$ cat config.mk
export PLATFORM = ihp-sg13g2
export DESIGN_NAME = mbist_march_ctrl
export DESIGN_NICKNAME = d
export VERILOG_FILES = /design/src/rtl/mbist_pkg.sv /design/src/rtl/mbist_cmp_pipe.sv /design/src/rtl/mbist_march_ctrl.sv
export SDC_FILE = /design/constraint.sdc
export NUM_CORES = 1
export LEC_CHECK = 0
export BUFFER_PORTS_ARGS = -buffer_cell sg13g2_buf_2
export CAP_MARGIN = 30
export CORE_MARGIN = 22
export CORE_UTILIZATION = 30
export DETAILED_ROUTE_END_ITERATION = 10
export GPL_TIMING_DRIVEN = 0
export PLACE_DENSITY = 0.45
export SLEW_MARGIN = 15
export SYNTH_ARGS = -nofsm -noshare
export SYNTH_HDL_FRONTEND = slang
export SYNTH_SLANG_ARGS = --single-unit
$ cat constraint.sdc
create_clock -name clk -period 2.65 [get_ports clk]
set_clock_uncertainty 0.2 [all_clocks]
set_input_delay 0.1325 -clock clk [delete_from_list [all_inputs] [get_ports clk]]
set_output_delay 0.1325 -clock clk [all_outputs]
set_load 0.02 [all_outputs]
$ cat src/rtl/mbist_pkg.sv
// Shared definitions for the March C- MBIST controller: element indices,
// FSM encoding and per-element behaviour tables.
package mbist_pkg;

  localparam logic [2:0] E0 = 3'd0;
  localparam logic [2:0] E1 = 3'd1;
  localparam logic [2:0] E2 = 3'd2;
  localparam logic [2:0] E3 = 3'd3;
  localparam logic [2:0] E4 = 3'd4;
  localparam logic [2:0] E5 = 3'd5;

  typedef enum logic [2:0] {
    S_IDLE  = 3'd0,
    S_SETUP = 3'd1,
    S_RUN   = 3'd2,
    S_DRAIN = 3'd3,
    S_DONE  = 3'd4
  } state_t;

  // Bit i of each table describes element Ei.
  localparam logic [5:0] ELEM_DOWN   = 6'b011000;  // descending address order
  localparam logic [5:0] ELEM_TWO_OP = 6'b011110;  // read then write per address
  localparam logic [5:0] ELEM_HAS_WR = 6'b011111;  // element contains a write
  localparam logic [5:0] ELEM_RD_ONE = 6'b010100;  // reads expect all ones
  localparam logic [5:0] ELEM_WR_ONE = 6'b001010;  // writes store all ones

  function automatic logic elem_bit(input logic [5:0] tbl, input logic [2:0] e);
    logic r;
    r = 1'b0;
    if (e <= E5) r = tbl[e];
    return r;
  endfunction

endpackage

$ cat src/rtl/mbist_cmp_pipe.sv
// Read-compare pipeline: aligns each read's tag with the returned data two
// cycles later, counts miscompares and captures the first one.
module mbist_cmp_pipe #(
  parameter int DATA_WIDTH = 8,
  parameter int ADDR_WIDTH = 4,
  parameter int CNT_WIDTH  = 8
) (
  input  logic                  clk,
  input  logic                  rst_n,
  input  logic                  clear,
  input  logic                  push_valid,
  input  logic [ADDR_WIDTH-1:0] push_addr,
  input  logic [2:0]            push_elem,
  input  logic [DATA_WIDTH-1:0] push_exp,
  input  logic [DATA_WIDTH-1:0] rdata,
  output logic [CNT_WIDTH-1:0]  fail_count,
  output logic [ADDR_WIDTH-1:0] fail_addr,
  output logic [2:0]            fail_elem,
  output logic [DATA_WIDTH-1:0] fail_syndrome
);

  typedef struct packed {
    logic                  valid;
    logic [ADDR_WIDTH-1:0] addr;
    logic [2:0]            elem;
    logic [DATA_WIDTH-1:0] exp_data;
  } tag_t;

  tag_t s1_q, s2_q;
  logic first_q;
  logic miscompare;

  assign miscompare = s2_q.valid && (rdata != s2_q.exp_data);

  always_ff @(posedge clk or negedge rst_n) begin
    if (!rst_n) begin
      s1_q          <= '0;
      s2_q          <= '0;
      first_q       <= 1'b0;
      fail_count    <= '0;
      fail_addr     <= '0;
      fail_elem     <= '0;
      fail_syndrome <= '0;
    end else if (clear) begin
      s1_q          <= '0;
      s2_q          <= '0;
      first_q       <= 1'b0;
      fail_count    <= '0;
      fail_addr     <= '0;
      fail_elem     <= '0;
      fail_syndrome <= '0;
    end else begin
      s1_q <= {push_valid, push_addr, push_elem, push_exp};
      s2_q <= s1_q;
      if (miscompare) begin
        if (fail_count != '1) fail_count <= fail_count + CNT_WIDTH'(1);
        if (!first_q) begin
          first_q       <= 1'b1;
          fail_addr     <= s2_q.addr;
          fail_elem     <= s2_q.elem;
          fail_syndrome <= rdata ^ s2_q.exp_data;
        end
      end
    end
  end

endmodule

$ cat src/rtl/mbist_march_ctrl.sv
// March C- MBIST controller: sequences the six March elements over one
// single-port memory and reports pass/fail with first-failure capture.
module mbist_march_ctrl
  import mbist_pkg::*;
#(
  parameter int DATA_WIDTH = 8,
  parameter int ADDR_WIDTH = 4,
  parameter int CAPACITY   = 16,
  parameter int CNT_WIDTH  = 8
) (
  input  logic                  clk,
  input  logic                  rst_n,
  input  logic                  start,
  output logic                  busy,
  output logic                  done,
  output logic                  pass,
  output logic [CNT_WIDTH-1:0]  fail_count,
  output logic [ADDR_WIDTH-1:0] fail_addr,
  output logic [2:0]            fail_elem,
  output logic [DATA_WIDTH-1:0] fail_syndrome,
  output logic                  mem_write_read,
  output logic [ADDR_WIDTH-1:0] mem_address,
  output logic [DATA_WIDTH-1:0] mem_wdata,
  input  logic [DATA_WIDTH-1:0] mem_rdata
);

  localparam logic [ADDR_WIDTH-1:0] LAST_ADDR = ADDR_WIDTH'(CAPACITY - 1);

  // Handshake: start is a single-cycle pulse, accepted only in IDLE or DONE;
  // busy is high from the cycle after acceptance until done rises, done then
  // holds (with pass) until the next accepted start. start while busy is ignored.
  state_t                state_q, state_d;
  logic [2:0]            elem_q;
  logic [ADDR_WIDTH-1:0] addr_q;
  logic                  phase_q;
  logic                  drain_q;
  logic                  accept, two_op, down, last_op, last_addr;
  logic                  op_write, op_read;

  assign accept    = start && ((state_q == S_IDLE) || (state_q == S_DONE));
  assign two_op    = elem_bit(ELEM_TWO_OP, elem_q);
  assign down      = elem_bit(ELEM_DOWN, elem_q);
  assign last_op   = !two_op || phase_q;
  assign last_addr = down ? (addr_q == '0) : (addr_q == LAST_ADDR);
  assign op_write  = (state_q == S_RUN) && (two_op ? phase_q : elem_bit(ELEM_HAS_WR, elem_q));
  assign op_read   = (state_q == S_RUN) && !op_write;

  always_ff @(posedge clk or negedge rst_n) begin
    if (!rst_n) state_q <= S_IDLE;
    else        state_q <= state_d;
  end

  always_comb begin
    state_d = state_q;
    unique case (state_q)
      S_IDLE, S_DONE: if (accept) state_d = S_SETUP;
      S_SETUP:        state_d = S_RUN;
      S_RUN:          if (last_op && last_addr) state_d = (elem_q == E5) ? S_DRAIN : S_SETUP;
      S_DRAIN:        if (drain_q) state_d = S_DONE;
      default:        state_d = S_IDLE;
    endcase
  end

  // Address moves only after the final operation at an address, and never
  // steps past either end of the tested range.
  always_ff @(posedge clk or negedge rst_n) begin
    if (!rst_n) begin
      elem_q  <= E0;
      addr_q  <= '0;
      phase_q <= 1'b0;
      drain_q <= 1'b0;
    end else begin
      unique case (state_q)
        S_IDLE, S_DONE: begin
          if (accept) begin
            elem_q  <= E0;
            phase_q <= 1'b0;
            drain_q <= 1'b0;
          end
        end
        S_SETUP: begin
          addr_q  <= down ? LAST_ADDR : '0;
          phase_q <= 1'b0;
        end
        S_RUN: begin
          if (!last_op) begin
            phase_q <= 1'b1;
          end else begin
            phase_q <= 1'b0;
            if (!last_addr)          addr_q <= down ? addr_q - ADDR_WIDTH'(1) : addr_q + ADDR_WIDTH'(1);
            else if (elem_q != E5)   elem_q <= elem_q + 3'd1;
          end
        end
        S_DRAIN: drain_q <= 1'b1;
        default: ;
      endcase
    end
  end

  assign busy           = (state_q == S_SETUP) || (state_q == S_RUN) || (state_q == S_DRAIN);
  assign done           = (state_q == S_DONE);
  assign pass           = done && (fail_count == '0);
  assign mem_write_read = op_write;
  assign mem_address    = addr_q;
  // Write data is set up in SETUP and held for the whole element.
  assign mem_wdata      = ((state_q == S_SETUP) || (state_q == S_RUN))
                          ? {DATA_WIDTH{elem_bit(ELEM_WR_ONE, elem_q)}} : '0;

  mbist_cmp_pipe #(
    .DATA_WIDTH(DATA_WIDTH),
    .ADDR_WIDTH(ADDR_WIDTH),
    .CNT_WIDTH (CNT_WIDTH)
  ) u_cmp_pipe (
    .clk          (clk),
    .rst_n        (rst_n),
    .clear        (accept),
    .push_valid   (op_read),
    .push_addr    (addr_q),
    .push_elem    (elem_q),
    .push_exp     ({DATA_WIDTH{elem_bit(ELEM_RD_ONE, elem_q)}}),
    .rdata        (mem_rdata),
    .fail_count   (fail_count),
    .fail_addr    (fail_addr),
    .fail_elem    (fail_elem),
    .fail_syndrome(fail_syndrome)
  );

endmodule
# Word level (Yosys, flattened, before mapping)
# Memories as Yosys holds them, arrays and structs flattened.
# Cells that the tools add are included.
# Widths: inputs -> output; s select.
[op_classes]
addsub = 4
order_cmp = 2
eq_ne = 17
mux = 48
n_bitwise = 1
reduce_logical = 29
[op_table]
columns = ["operator", "count"]
rows = [
  ["$mux 8", 7],
  ["$mux 16", 2],
  ["$mux 3", 10],
  ["$mux 4", 7],
  ["$mux 1", 16],
  ["$ne 2x2->1 const B", 6],
  ["$pmux 3 s4", 1],
  ["$reduce_bool 2->1", 5],
  ["$add 8x1->8 const B", 1],
  ["$logic_not 8->1", 1],
  ["$ne 8x8->1", 1],
  ["$ne 8x8->1 const B", 1],
  ["$pmux 4 s2", 1],
  ["$reduce_and 2->1", 4],
  ["$xor 8x8->8", 1],
  ["$eq 3x2->1 const B", 2],
  ["$eq 3x3->1 const B", 2],
  ["$logic_and 1x1->1", 6],
  ["$pmux 3 s2", 1],
  ["$reduce_and 3->1", 2],
  ["$reduce_and 5->1", 1],
  ["$add 4x1->4 const B", 1],
  ["$eq 4x4->1 const B", 1],
  ["$logic_not 4->1", 1],
  ["15 further kinds", 20],
]
[word_totals]
register_bits = 68
mem_bits_ro = 40
input_bits = 11
output_inout_bits = 39
wordCells = 124
n_memories = 5
[mem_list]
columns = ["name", "words", "width", "rd", "rd_ports_with_merged_regs", "write_ports", "line", "text"]
rows = [
  ["(name not given)", 8, 1, 1, 0, 0, "mbist_pkg.sv:30", "if (e <= E5) r = tbl[e];"],
  ["(name not given)", 8, 1, 1, 0, 0, "mbist_pkg.sv:30", ""],
  ["(name not given)", 8, 1, 1, 0, 0, "mbist_pkg.sv:30", ""],
  ["(name not given)", 8, 1, 1, 0, 0, "mbist_pkg.sv:30", ""],
  ["(name not given)", 8, 1, 1, 0, 0, "mbist_pkg.sv:30", ""],
]

# Depth between registers and ports, before layout
# Gate-level depths: netlist of the first run.
[logic_depth]
ltp_word = 8
depth_mapped = 8

# By module
# From an unflattened synthesis of the first run, not the netlist that was laid out.
[hier_totals]
cells_unflattened = 334
hier_area_um2 = 5840.3
[modules_own_cells]
columns = ["mod", "n_inst", "cells_each", "area_each_um2", "seq_area_each_um2"]
rows = [
  ["mbist_cmp_pipe", 1, 192, 4026.2, 2743.4],
  ["mbist_march_ctrl", 1, 142, 1814.2, 587.9],
]

# Worst setup path after synthesis of the first run
# OpenSTA, ideal clock, no wires.
[synth_path]
path_type = "register to register"
from = "reg elem_q[1]"
to = "reg elem_q[1]"
setup_ns = 0.119
t_arrival_ns = 1.196
required_time_ns = 2.331
setup_slack_ns = 1.135
stages_incl_launch_ff = 8
cell_sequence = "dfrbpq_1 buf_8 or2_2 mux2_2 mux2_2 nand4_1 a21o_1 a21o_1"
[synth_between]
elab_chain_cells = 7
elab_cells_between_ends = 20
[synth_rtl]
columns = ["item", "line", "text"]
rows = [
  ["from (decl)", "mbist_march_ctrl.sv:33", "logic [2:0] elem_q;"],
  ["from (signal assigned)", "mbist_march_ctrl.sv:91", "else if (elem_q != E5) elem_q <= elem_q + 3'd1;"],
  ["$mem_v2 8x1", "--", ""],
  ["$mux 1 (not written as such)", "mbist_pkg.sv:30", ""],
  ["$mux 1", "mbist_pkg.sv:30", ""],
  ["$logic_not 1->1", "mbist_march_ctrl.sv:43", "assign last_op = !two_op || phase_q;"],
  ["$logic_or 1x1->1", "mbist_march_ctrl.sv:43", ""],
  ["$ne 2x2->1 (no line)", "--", ""],
  ["$reduce_and 5->1 (no line)", "--", ""],
]
# Parallel ways exist; a longest one is shown, timed or not. The select of a mux whose other input is x is not followed.
# A chain may end at the register's enable or synchronous reset.

# Worst setup path in the final report of the first run
[layout_path]
from = "reg u_cmp_pipe.s2_q[6] in the netlist's numbering"
to = "reg u_cmp_pipe.fail_syndrome[1]"
[layout_between]
elab_chain_cells = 4
[layout_rtl]
columns = ["item", "line", "text"]
rows = [
  ["from (decl)", "mbist_cmp_pipe.sv:29", "tag_t s1_q, s2_q;"],
  ["from (signal assigned)", "mbist_cmp_pipe.sv:54", "s2_q <= s1_q;"],
  ["$ne 8x8->1", "mbist_cmp_pipe.sv:33", "assign miscompare = s2_q.valid && (rdata != s2_q.exp_data);"],
  ["$logic_and 1x1->1", "mbist_cmp_pipe.sv:33", ""],
  ["$reduce_bool 2->1 (no line)", "--", ""],
  ["$reduce_and 2->1 (no line)", "--", ""],
  ["to (signal assigned)", "mbist_cmp_pipe.sv:61", "fail_syndrome <= rdata ^ s2_q.exp_data;"],
  ["to (decl)", "mbist_cmp_pipe.sv:19", "output logic [DATA_WIDTH-1:0] fail_syndrome"],
]
# Every way passes these cells.

==> summary.txt, run 1 <==
Clocking
  • CTS H-tree lvls: 3
  • Worst skew pair latency: 230 ps
  • Num CTS Buffers: 9
  • CTS clock-pin slew for the worst setup and hold paths: 50 ps
  • CTS sink count: 54
  • Root Driver: buf_4
  • Resize count post-CTS: 0
  • # hold bufs at CTS: 8
  • Post-CTS Setup Inserts: 0
  • TritonCTS clock tree: built
  • Clock Tree Buf Depth: 2

Placement
  • Final Wtd Congestion: 0.478
  • DP HPWL: 7480 µm
  • Port Buffers: 49
  • Place WS: 585 ps
  • Area after DPL: 5440 µm²

Critical path
  • Reg2reg start: u_cmp_pipe.s2_q[6]
  • Sum of buffers and inverters on the critical path: 5
  • Crit-path cells: buf_4 -> buf_1 -> nor4_1 -> mux2_1 -> a21oi_2 -> buf_1 -> nor2b_2 -> buf_2 -> buf_1 -> nor2_1 -> a221oi_1
  • Crit-path leading delay family: buffers and inverters
  • WP data arrival: 1970 ps
  • Critical Path Fanout Max: 8
  • Critical path's slowest cell: nor2b_2
  • Crit path top cell by count: buf_1
  • Worst Setup SP: u_cmp_pipe.s2_q[6]
  • CP Capture Type: register
  • Crit start category: register
  • WS Path Type: reg2reg
  • Critical Path RT: 2540 ps
  • Slowest stage delay, CP: 220 ps

Finish
  • Fill count: 1035
  • Area growth, synth to finish: 18.5%
  • N_diodes: 0
  • Final #Nets: 380
  • Final Cell Area: 5720 µm²
  • Share of layout cells above drive strength 1: 0.190

Floorplan
  • DIE WIDTH: 171 µm
  • Io pins: 50
  • Core area: 15800 µm²
  • Row Count: 33
  • Die height: 171 µm
  • Initial Util: 0.305
  • Tapcells: 0
  • Die area: 29200 µm²

Yosys
  • Biggest area consumer among synthesized cells: dfrbpq_1
  • Seq cells post-synth: 54
  • Cell with the most instances after synthesis: dfrbpq_1
  • Mapped Avg Cell Area: 17.4 µm²
  • Leading post-synthesis cells by cell area: dfrbpq_1 (55%), nor2_1 (4.1%), nand2_1 (3.9%)
  • Syn_nets: 288
  • Yosys top cell area share: 0.548
  • Synthesized area: 4820 µm²
  • Ys Warns: 1
  • Synth top cells by count: dfrbpq_1 (54), nor2_1 (27), nand2_1 (26)
  • Seq/Total Area, Yosys: 0.548
  • Netlist cell types: 33
  • Top FF cell, synth: dfrbpq_1
  • Cell count after synthesis: 277

Detailed routing
  • Final ANT Viol Nets: 0
  • Vias/cell: 5.86
  • Remaining DRCs: 0
  • Router iterations before antenna repair: 4
  • Final wirelength: 9650 µm
  • Iter 0 DRT Violations: 99
  • Wirelength per Cell: 26.2 µm
  • Routed vias: 2161

Timing
  • Setup-failing EPs final: 0
  • Final TNS setup: 0 ps
  • Final period utilization: 0.784
  • Fmax: 0.481 GHz
  • RSZ-0062 raised after global routing: false
  • Worst-Margin Slew: 448 ps
  • Max-fanout violation count: 0
  • Final Hold Viols: 0
  • Slew headroom: 0.821
  • Min Tclk post-route: 2080 ps
  • Final WS setup: 572 ps
  • Pins over their slew limit: 0

Global route
  • Number of global-route vias before repair: 2268
  • Gr ovfl total: 0
  • First-pass GRT wire length: 15000 µm
  • Antenna violations before repair: 0
  • Gr usage total: 0.0462
  • Largest net degree at the start of global routing: 9

Pwr
  • Peak VDD IR: 3130 µV
  • Pleak: 652 nW
  • PD cells: 365 nW/µm²

Min path
  • Hold path start: start
  • Hold WC Path Type: in2reg

Outcome
  • Status: completed

Flow run
  • Max_cap viols: 0
metal layers:
metal,wire [µm],track usage
Metal2,5520,0.122
Metal3,4100,0.0691
Metal4,33,0
Metal5,0,0
path summary, 6_finish.rpt:
check	to	slack, ps	cells past startpoint
setup / recovery	u_cmp_pipe.fail_syndrome[1]	570	11
hold / removal	u_cmp_pipe.fail_addr[0]	9	4
setup reg to reg	u_cmp_pipe.fail_syndrome[1]	570	11
hold reg to reg	u_cmp_pipe.s2_q[13]	60	1
max in group asynchronous	u_cmp_pipe.first_q	1650	4
min in group asynchronous	u_cmp_pipe.fail_count[7]	40	2
cell usage in the layout, fill, tap and decap left out, drive strengths merged, types with 9 or more instances in the layout:
cell type / count
buf: 103
dfrbpq: 54
nor2: 28
nand2: 26
and2: 20
o21ai: 17
a21oi: 17
inv: 13
xnor2: 10
a221oi: 9
nand3: 9
flip-flops by register name (all words and copies together), names as in the netlist:
name and count:
state_q 3, u_cmp_pipe.fail_addr 4, u_cmp_pipe.fail_count 8, u_cmp_pipe.s1_q 9, u_cmp_pipe.s2_q 9, mem_address 4, phase_q 1, drain_q 1
u_cmp_pipe.fail_syndrome 8, u_cmp_pipe.first_q 1, elem_q 3, u_cmp_pipe.fail_elem 3
area by class of cell:
cell class,count,area (µm²),area share
Sequential cell,54,2650,0.463
Inverter,11,59.9,0.0105
Buffer,21,196,0.0343
Multi-Input combinational cell,191,1920,0.337
Clock buffer,9,131,0.0229
Clock inverter,2,10.9,0.00190
Timing Repair Buffer,81,749,0.131
stage by stage:
step / std cells / utilization / hold slack [ps] / power, mW
after floorplan: 277 / - / 29.5 / 1.61
after global placement: 326 / 0.333 / 46.5 / 1.78
after detailed placement: 350 / 0.344 / 46.6 / 1.81
after CTS: 369 / 0.362 / 4.18 / 2.11
after global routing: 369 / 0.362 / 24.5 / 2.19
final: 369 / 0.362 / 8.66 / 2.08
report_power, final:
group / internal, mW / switching [mW]
Sequential: 1.25 / 0.0519
Combinational: 0.177 / 0.297
Clock: 0.128 / 0.175
cell families after synthesis:
kind of cell,Yosys count,share of synthesized area
AND/OR/NAND/NOR,115,0.209
AO/OA/AOI/OAI,56,0.124
flip-flops,54,0.548
buffers and inverters,32,0.0530
XOR/XNOR,15,0.0451
multiplexers,5,0.0196
worst reg2reg max path, stage delays in order (launching register included):
cell and delay (ps):
dfrbpq_1 200, buf_4 100, buf_1 200, nor4_1 100
mux2_1 140, a21oi_2 130, buf_1 210, nor2b_2 220
buf_2 120, buf_1 160, nor2_1 70, a221oi_1 80
Note: power is estimated with default switching activity, not from simulation.
==> run 2: changes to the inputs <==
--- a/config.mk
+++ b/config.mk
@@ -5,6 +5,7 @@
 export SDC_FILE = /design/constraint.sdc
 export NUM_CORES = 1
 export LEC_CHECK = 0
+export ABC_AREA = 1
 export BUFFER_PORTS_ARGS = -buffer_cell sg13g2_buf_2
 export CAP_MARGIN = 30
 export CORE_MARGIN = 22
==> constraint.sdc (replaced) <==
create_clock -name clk -period 2.07 [get_ports clk]
set_clock_uncertainty 0.2 [all_clocks]
set_input_delay 0.1035 -clock clk [delete_from_list [all_inputs] [get_ports clk]]
set_output_delay 0.1035 -clock clk [all_outputs]
set_load 0.02 [all_outputs]
==> run 2 against run 1 <==
Compared with the run above:
- sequential power up 45%
- maximum frequency up 20%
- non-clock buffer count down 15
- register-to-register slack worse by 240 ps
- die area up 3.2%
- critical path depth down 1
- utilization down 0.76 points
- cell count up 9.5%
- flip-flop and latch count unchanged
==> summary.txt, run 2 <==
Critical path
  • WS Path Type: reg2reg
  • Critical Path Fanout Max: 8
  • Critical Path RT: 1990 ps
  • RR Endpoint: u_cmp_pipe.fail_addr[3]
  • FF-to-FF setup slack: 340 ps
  • WP data arrival: 1660 ps
  • Reg2reg start: u_cmp_pipe.s2_q[6]
  • CP Capture Type: register
  • Crit start category: register
  • Reg2Reg Depth: 10

Floorplan
  • Core area: 16600 µm²
  • DIE WIDTH: 174 µm
  • Io pins: 50
  • Initial Util: 0.303
  • Die area: 30100 µm²
  • Die height: 174 µm
  • Row Count: 34
  • Tapcells: 0

Clocking
  • Num CTS Buffers: 9
  • Root Driver: buf_4
  • Clock Tree Buf Depth: 2
  • CTS H-tree lvls: 3
  • CTS sink count: 54
  • Post-CTS Setup Inserts: 0
  • CTS clock-pin slew for the worst setup and hold paths: 50 ps
  • Worst skew pair latency: 240 ps
  • TritonCTS clock tree: built

Global route
  • Largest net degree at the start of global routing: 9
  • First-pass GRT wire length: 14400 µm
  • Antenna violations before repair: 0
  • Gr ovfl total: 0
  • Number of global-route vias before repair: 2327
  • Gr usage total: 0.0424

Timing
  • Final Hold Viols: 0
  • Final TNS setup: 0 ps
  • Slew headroom: 0.894
  • Setup-failing EPs final: 0
  • Max-fanout violation count: 0
  • RSZ-0062 raised after global routing: false
  • Final period utilization: 0.838
  • Hold Slack: 50.2 ps
  • Worst-Margin Slew: 266 ps
  • Min Tclk post-route: 1730 ps
  • Fmax: 0.577 GHz
  • Pins over their slew limit: 0

Pwr
  • Pleak: 692 nW
  • Psw: 933 µW
  • Logic gate share of total power: 0.302
  • Peak VDD IR: 4900 µV
  • PD cells: 560 nW/µm²
  • Clock Power Share: 0.119
  • Internal cell power: 2.36 mW
  • Flop pwr share: 0.579
  • Sw Share: 0.284

Yosys
  • Syn_nets: 331
  • Mapped Avg Cell Area: 15.7 µm²
  • Ys Warns: 1
  • Cell with the most instances after synthesis: nand2_1
  • Compound-Gate Fraction of Synth Area: 0.0306
  • Synthesized area: 5030 µm²
  • Biggest area consumer among synthesized cells: dfrbpq_1
  • Top FF cell, synth: dfrbpq_1
  • Seq cells post-synth: 54
  • Leading post-synthesis cells by cell area: dfrbpq_1 (53%), nand2_1 (7.9%), nand2_2 (7.4%)
  • Post-synthesis xor/xnor area fraction: 0.0288
  • Yosys top cell area share: 0.526
  • Seq/Total Area, Yosys: 0.526
  • Netlist cell types: 26
  • Simple-gate share of the synthesized area: 0.350
  • Multiplexer share of the synthesized area: 0
  • Synth top cells by count: nand2_1 (55), dfrbpq_1 (54), nor2_1 (42)
  • Cell count after synthesis: 320
  • Combinational family with the most area after synthesis: simple AND/OR/NAND/NOR gates

Detailed routing
  • Routed vias: 2173
  • Final ANT Viol Nets: 0
  • Metal4 WL post-DR: 15 µm
  • Metal2 Wirelength: 4710 µm
  • Iter 0 DRT Violations: 68
  • Final wirelength: 9200 µm
  • Router iterations before antenna repair: 4
  • Routed Metal3 length: 4480 µm
  • Vias/cell: 5.38
  • Wirelength per Cell: 22.8 µm
  • Remaining DRCs: 0

Finish
  • Final #Nets: 415
  • Most common cell after layout, fill and taps aside: nand2_1
  • N_diodes: 0
  • Fill count: 1111
  • Largest regs: u_cmp_pipe.s1_q: 9 flops, u_cmp_pipe.s2_q: 9 flops
  • Area growth, synth to finish: 16.7%
  • Most frequent cells in the layout: nand2_1 (55), dfrbpq_1 (54), buf_2 (50)
  • Share of layout cells above drive strength 1: 0.272

Placement
  • DP HPWL: 7060 µm
  • Port Buffers: 49
  • Final Wtd Congestion: 0.535

Min path
  • Hold WC Path Type: in2async

Outcome
  • Status: completed

Flow run
  • Max_cap viols: 0
==> run 2: cell count changes after synthesis, moves of 6 or more <==
cell      delta
o21ai_1     -13
nand3_1     +19
buf_1        -6
nor3_1       +6
and2_1      -19
a221oi_1     -9
a21oi_1      -8
nor2_1      +15
nand2_1     +29
nor2b_1     +10
inv_1       +12
a22oi_1      -7
nand2_2     +34
==> run 2: cell type report <==
type / count / area [µm²] / area share
Inverter: 26 / 151 / 0.0256
Clock inverter: 2 / 10.9 / 0.00185
Multi-Input combinational cell: 226 / 2060 / 0.351
Buffer: 14 / 174 / 0.0297
Sequential cell: 54 / 2650 / 0.450
Timing Repair Buffer: 73 / 700 / 0.119
Clock buffer: 9 / 131 / 0.0222
==> run 2: worst max-delay path by stage <==
stage / cells after the start / endpoint / start
2_1_floorplan: 9 / u_cmp_pipe.fail_count[0] / u_cmp_pipe.fail_count[0]
3_3_place_gp: 9 / u_cmp_pipe.fail_addr[2] / u_cmp_pipe.s2_q[6]
3_5_place_dp: 10 / u_cmp_pipe.fail_addr[3] / u_cmp_pipe.s2_q[6]
4_1_cts: 10 / u_cmp_pipe.fail_addr[3] / u_cmp_pipe.s2_q[6]
5_1_grt: 10 / u_cmp_pipe.fail_elem[1] / u_cmp_pipe.s2_q[6]
6_report: 10 / u_cmp_pipe.fail_addr[3] / u_cmp_pipe.s2_q[6]
==> run 2: power by group through the flow <==
stage | combinational, mW | sequential (mW) | clock [mW]
2_1_floorplan | 0.611 | 1.97 | 0
3_3_place_gp | 0.980 | 1.93 | 0
3_5_place_dp | 0.999 | 1.93 | 0
4_1_cts | 1.02 | 1.90 | 0.414
5_1_grt | 1.12 | 1.92 | 0.448
6_report | 0.995 | 1.90 | 0.391
==> run 2: critical path, cell delays in order (launching register included) <==
cell      delay [ps]
dfrbpq_1         220
buf_16           100
xnor2_1          110
nand2_1           90
nor2_2           100
a21oi_2          110
a21oi_2          190
buf_8            130
buf_1            240
nand2_2           90
nand2_2           30
==> run 2: timing repair <==
action,4_1_cts,5_1_grt
hold endpoints to repair,9,0
hold buffers,9,0
resized for setup,0,0
==> run 2: kinds of logic (layout without fill, tap and decap cells) <==
kind of cell / Yosys count / after routing
XOR/XNOR: 10 / 10
AND/OR/NAND/NOR: 201 / 201
AO/OA/AOI/OAI: 15 / 15
buffers and inverters: 40 / 124
flip-flops: 54 / 54
==> run 2: layer usage <==
metal	global-route usage	part of all wire	vias to the layer above
Metal5	0	0	-
Metal4	0	0.0016	0
Metal3	0.0722	0.49	4
Metal2	0.100	0.51	949
Metal1	-	-	1220
==> run 2: stage by stage <==
step	instance area [µm²]	setup WS (ps)	total power [mW]	instances	utilization
2_1_floorplan	5030	789	2.59	320	-
3_3_place_gp	5480	602	2.91	369	0.330
3_5_place_dp	5580	344	2.93	384	0.337
4_1_cts	5870	308	3.34	404	0.354
5_1_grt	5870	212	3.48	404	0.354
6_report	5870	336	3.29	404	0.354
==> run 3: changes to the inputs <==
--- a/config.mk
+++ b/config.mk
@@ -5,14 +5,14 @@
 export SDC_FILE = /design/constraint.sdc
 export NUM_CORES = 1
 export LEC_CHECK = 0
-export ABC_AREA = 1
+export ABC_AREA = 0
 export BUFFER_PORTS_ARGS = -buffer_cell sg13g2_buf_2
 export CAP_MARGIN = 30
 export CORE_MARGIN = 22
 export CORE_UTILIZATION = 30
 export DETAILED_ROUTE_END_ITERATION = 10
 export GPL_TIMING_DRIVEN = 0
-export PLACE_DENSITY = 0.45
+export PLACE_DENSITY = 0.47
 export SLEW_MARGIN = 15
 export SYNTH_ARGS = -nofsm -noshare
 export SYNTH_HDL_FRONTEND = slang
==> constraint.sdc (replaced) <==
create_clock -name clk -period 1.4 [get_ports clk]
set_clock_uncertainty 0.2 [all_clocks]
set_input_delay 0.07 -clock clk [delete_from_list [all_inputs] [get_ports clk]]
set_output_delay 0.07 -clock clk [all_outputs]
set_load 0.02 [all_outputs]
==> run 3 against run 2 <==
Compared with the run above:
- the run now ends with negative setup slack unresolved
- combinational power up 20%
- flip-flop and latch count unchanged
- count of clock-buffer cells in the layout unchanged
- critical path depth down 1
- design area up 11%
- first-iteration DRC count up 35%
- hold slack better by 11 ps
- critical path type unchanged
- critical endpoint is now u_cmp_pipe.fail_syndrome[2]
- largest power group unchanged
- highest routed layer unchanged
==> summary.txt, run 3 (same netlist as run 1, synthesis figures left out) <==
Flow run
  • Max_cap viols: 0

Detailed routing
  • Vias/cell: 5.75
  • Routed Metal3 length: 4460 µm
  • Router iterations before antenna repair: 4
  • Final wirelength: 10500 µm
  • Remaining DRCs: 0
  • Metal4 WL post-DR: 65 µm
  • Iter 0 DRT Violations: 92
  • Routed vias: 2306
  • Highest metal used: Metal4
  • Final ANT Viol Nets: 0
  • Wirelength per Cell: 26.1 µm
  • Metal2 Wirelength: 5930 µm

Finish
  • N_diodes: 0
  • Util after Layout: 0.411
  • Most frequent cells in the layout: buf_2 (57), dfrbpq_1 (47), buf_1 (40)
  • Most common cell after layout, fill and taps aside: buf_2
  • Area growth, synth to finish: 34.7%
  • Fill count: 993
  • Largest regs: u_cmp_pipe.s1_q: 9 flops, u_cmp_pipe.s2_q: 9 flops
  • Final #Nets: 412
  • Share of layout cells above drive strength 1: 0.349

Timing
  • Min Tclk post-route: 1490 ps
  • Setup-failing EPs final: 21
  • Fmax: 0.669 GHz
  • Final Hold Viols: 0
  • Pins over their slew limit: 0
  • Slew headroom: 0.897
  • Max-fanout violation count: 0
  • Final WS setup: -94.8 ps
  • Worst-Margin Slew: 258 ps
  • RSZ-0062 raised after global routing: true
  • Final period utilization: 1.07

Pwr
  • PD cells: 655 nW/µm²
  • Pleak: 622 nW
  • Peak VDD IR: 10900 µV

Global route
  • Largest net degree at the start of global routing: 9
  • Number of global-route vias before repair: 2420
  • First-pass GRT wire length: 16000 µm
  • Gr ovfl total: 0
  • Gr usage total: 0.0489
  • Antenna violations before repair: 0

Floorplan
  • Io pins: 50
  • Tapcells: 0
  • DIE WIDTH: 171 µm
  • Row Count: 33
  • Die area: 29200 µm²
  • Core area: 15800 µm²
  • Die height: 171 µm
  • Initial Util: 0.305

Placement
  • Place WS: -651 ps
  • Final Wtd Congestion: 0.473
  • DP HPWL: 7470 µm
  • Port Buffers: 49

Min path
  • Hold WC Path Type: reg2reg
  • Hold path start: u_cmp_pipe.s1_q[15]
  • Hold Path Sink: u_cmp_pipe.s2_q[15]
  • Hold path depth: 1

Clocking
  • Root Driver: buf_4
  • TritonCTS clock tree: built
  • Clock Tree Buf Depth: 2
  • Worst skew pair latency: 230 ps
  • CTS clock-pin slew for the worst setup and hold paths: 50 ps
  • CTS H-tree lvls: 3
  • Num CTS Buffers: 9
  • CTS sink count: 54

Outcome
  • Failing checks: negative setup slack
  • Status: complete, but fails checks

Critical path
  • Reg2reg start: u_cmp_pipe.s2_q[6]
  • Critical Path Fanout Max: 8
  • Worst Setup SP: u_cmp_pipe.s2_q[6]
  • CP Capture Type: register
  • WP data arrival: 1390 ps
  • Crit start category: register
  • Reg2Reg Depth: 9
  • FF-to-FF setup slack: -90 ps
  • WS Path Type: reg2reg
  • RR Endpoint: u_cmp_pipe.fail_syndrome[2]
  • Critical Path RT: 1290 ps
run 3: repair_timing:
item,4_1_cts,5_1_grt
hold buffers,9,0
setup buffers,30,9
hold endpoints to repair,15,0
setup endpoints to repair,54,46
gates resized for setup,66,34
pin swaps,26,18
run 3: through the flow:
stage	area [µm²]	setup TNS [ps]	hold WS [ps]	std cells	total power, mW
3_5_place_dp	5450	-14020	48.1	350	3.42
6_report	6500	-1030	61.4	401	4.26
3_3_place_gp	5280	-4590	47.2	326	3.37
4_1_cts	6380	-1660	57.9	399	4.27
2_1_floorplan	4840	-157	-33.0	277	3.06
5_1_grt	6500	-3160	70.2	401	4.46
run 3: layout make-up:
cell class,instances,area (µm²),area share
clock buffer,9,131,0.0201
inverter,11,61.7,0.00949
multi-input combinational,191,2070,0.318
buffer,17,218,0.0335
sequential,54,2660,0.409
timing repair buffer,117,1360,0.208
clock inverter,2,10.9,0.00167
run 3: how the worst max path moves through the flow:
stage | to
after floorplan | elem_q[1]
after global placement | elem_q[1]
after detailed placement | u_cmp_pipe.fail_syndrome[3]
after CTS | u_cmp_pipe.fail_syndrome[2]
after global routing | u_cmp_pipe.fail_syndrome[2]
final | u_cmp_pipe.fail_syndrome[2]
run 3: worst max-delay path, stage by stage, from the launching register on:
cell	delay [ps]
dfrbpq_2	200
buf_8	80
nor4_2	140
mux2_1	160
a21oi_2	90
buf_8	90
nor2b_2	90
buf_2	90
buf_8	90
a221oi_1	130
run 3: per-layer routing:
metal,up-vias,track usage
Metal5,-,0
Metal4,0,0
Metal3,17,0.0746
Metal2,1048,0.127
Metal1,1241,-
run 3: power breakdown:
| part | internal [mW] | switching, mW |
|---|---|---|
| Combinational | 0.539 | 0.655 |
| Sequential | 2.38 | 0.106 |
| Clock | 0.242 | 0.332 |
| Total | 3.16 | 1.09 |
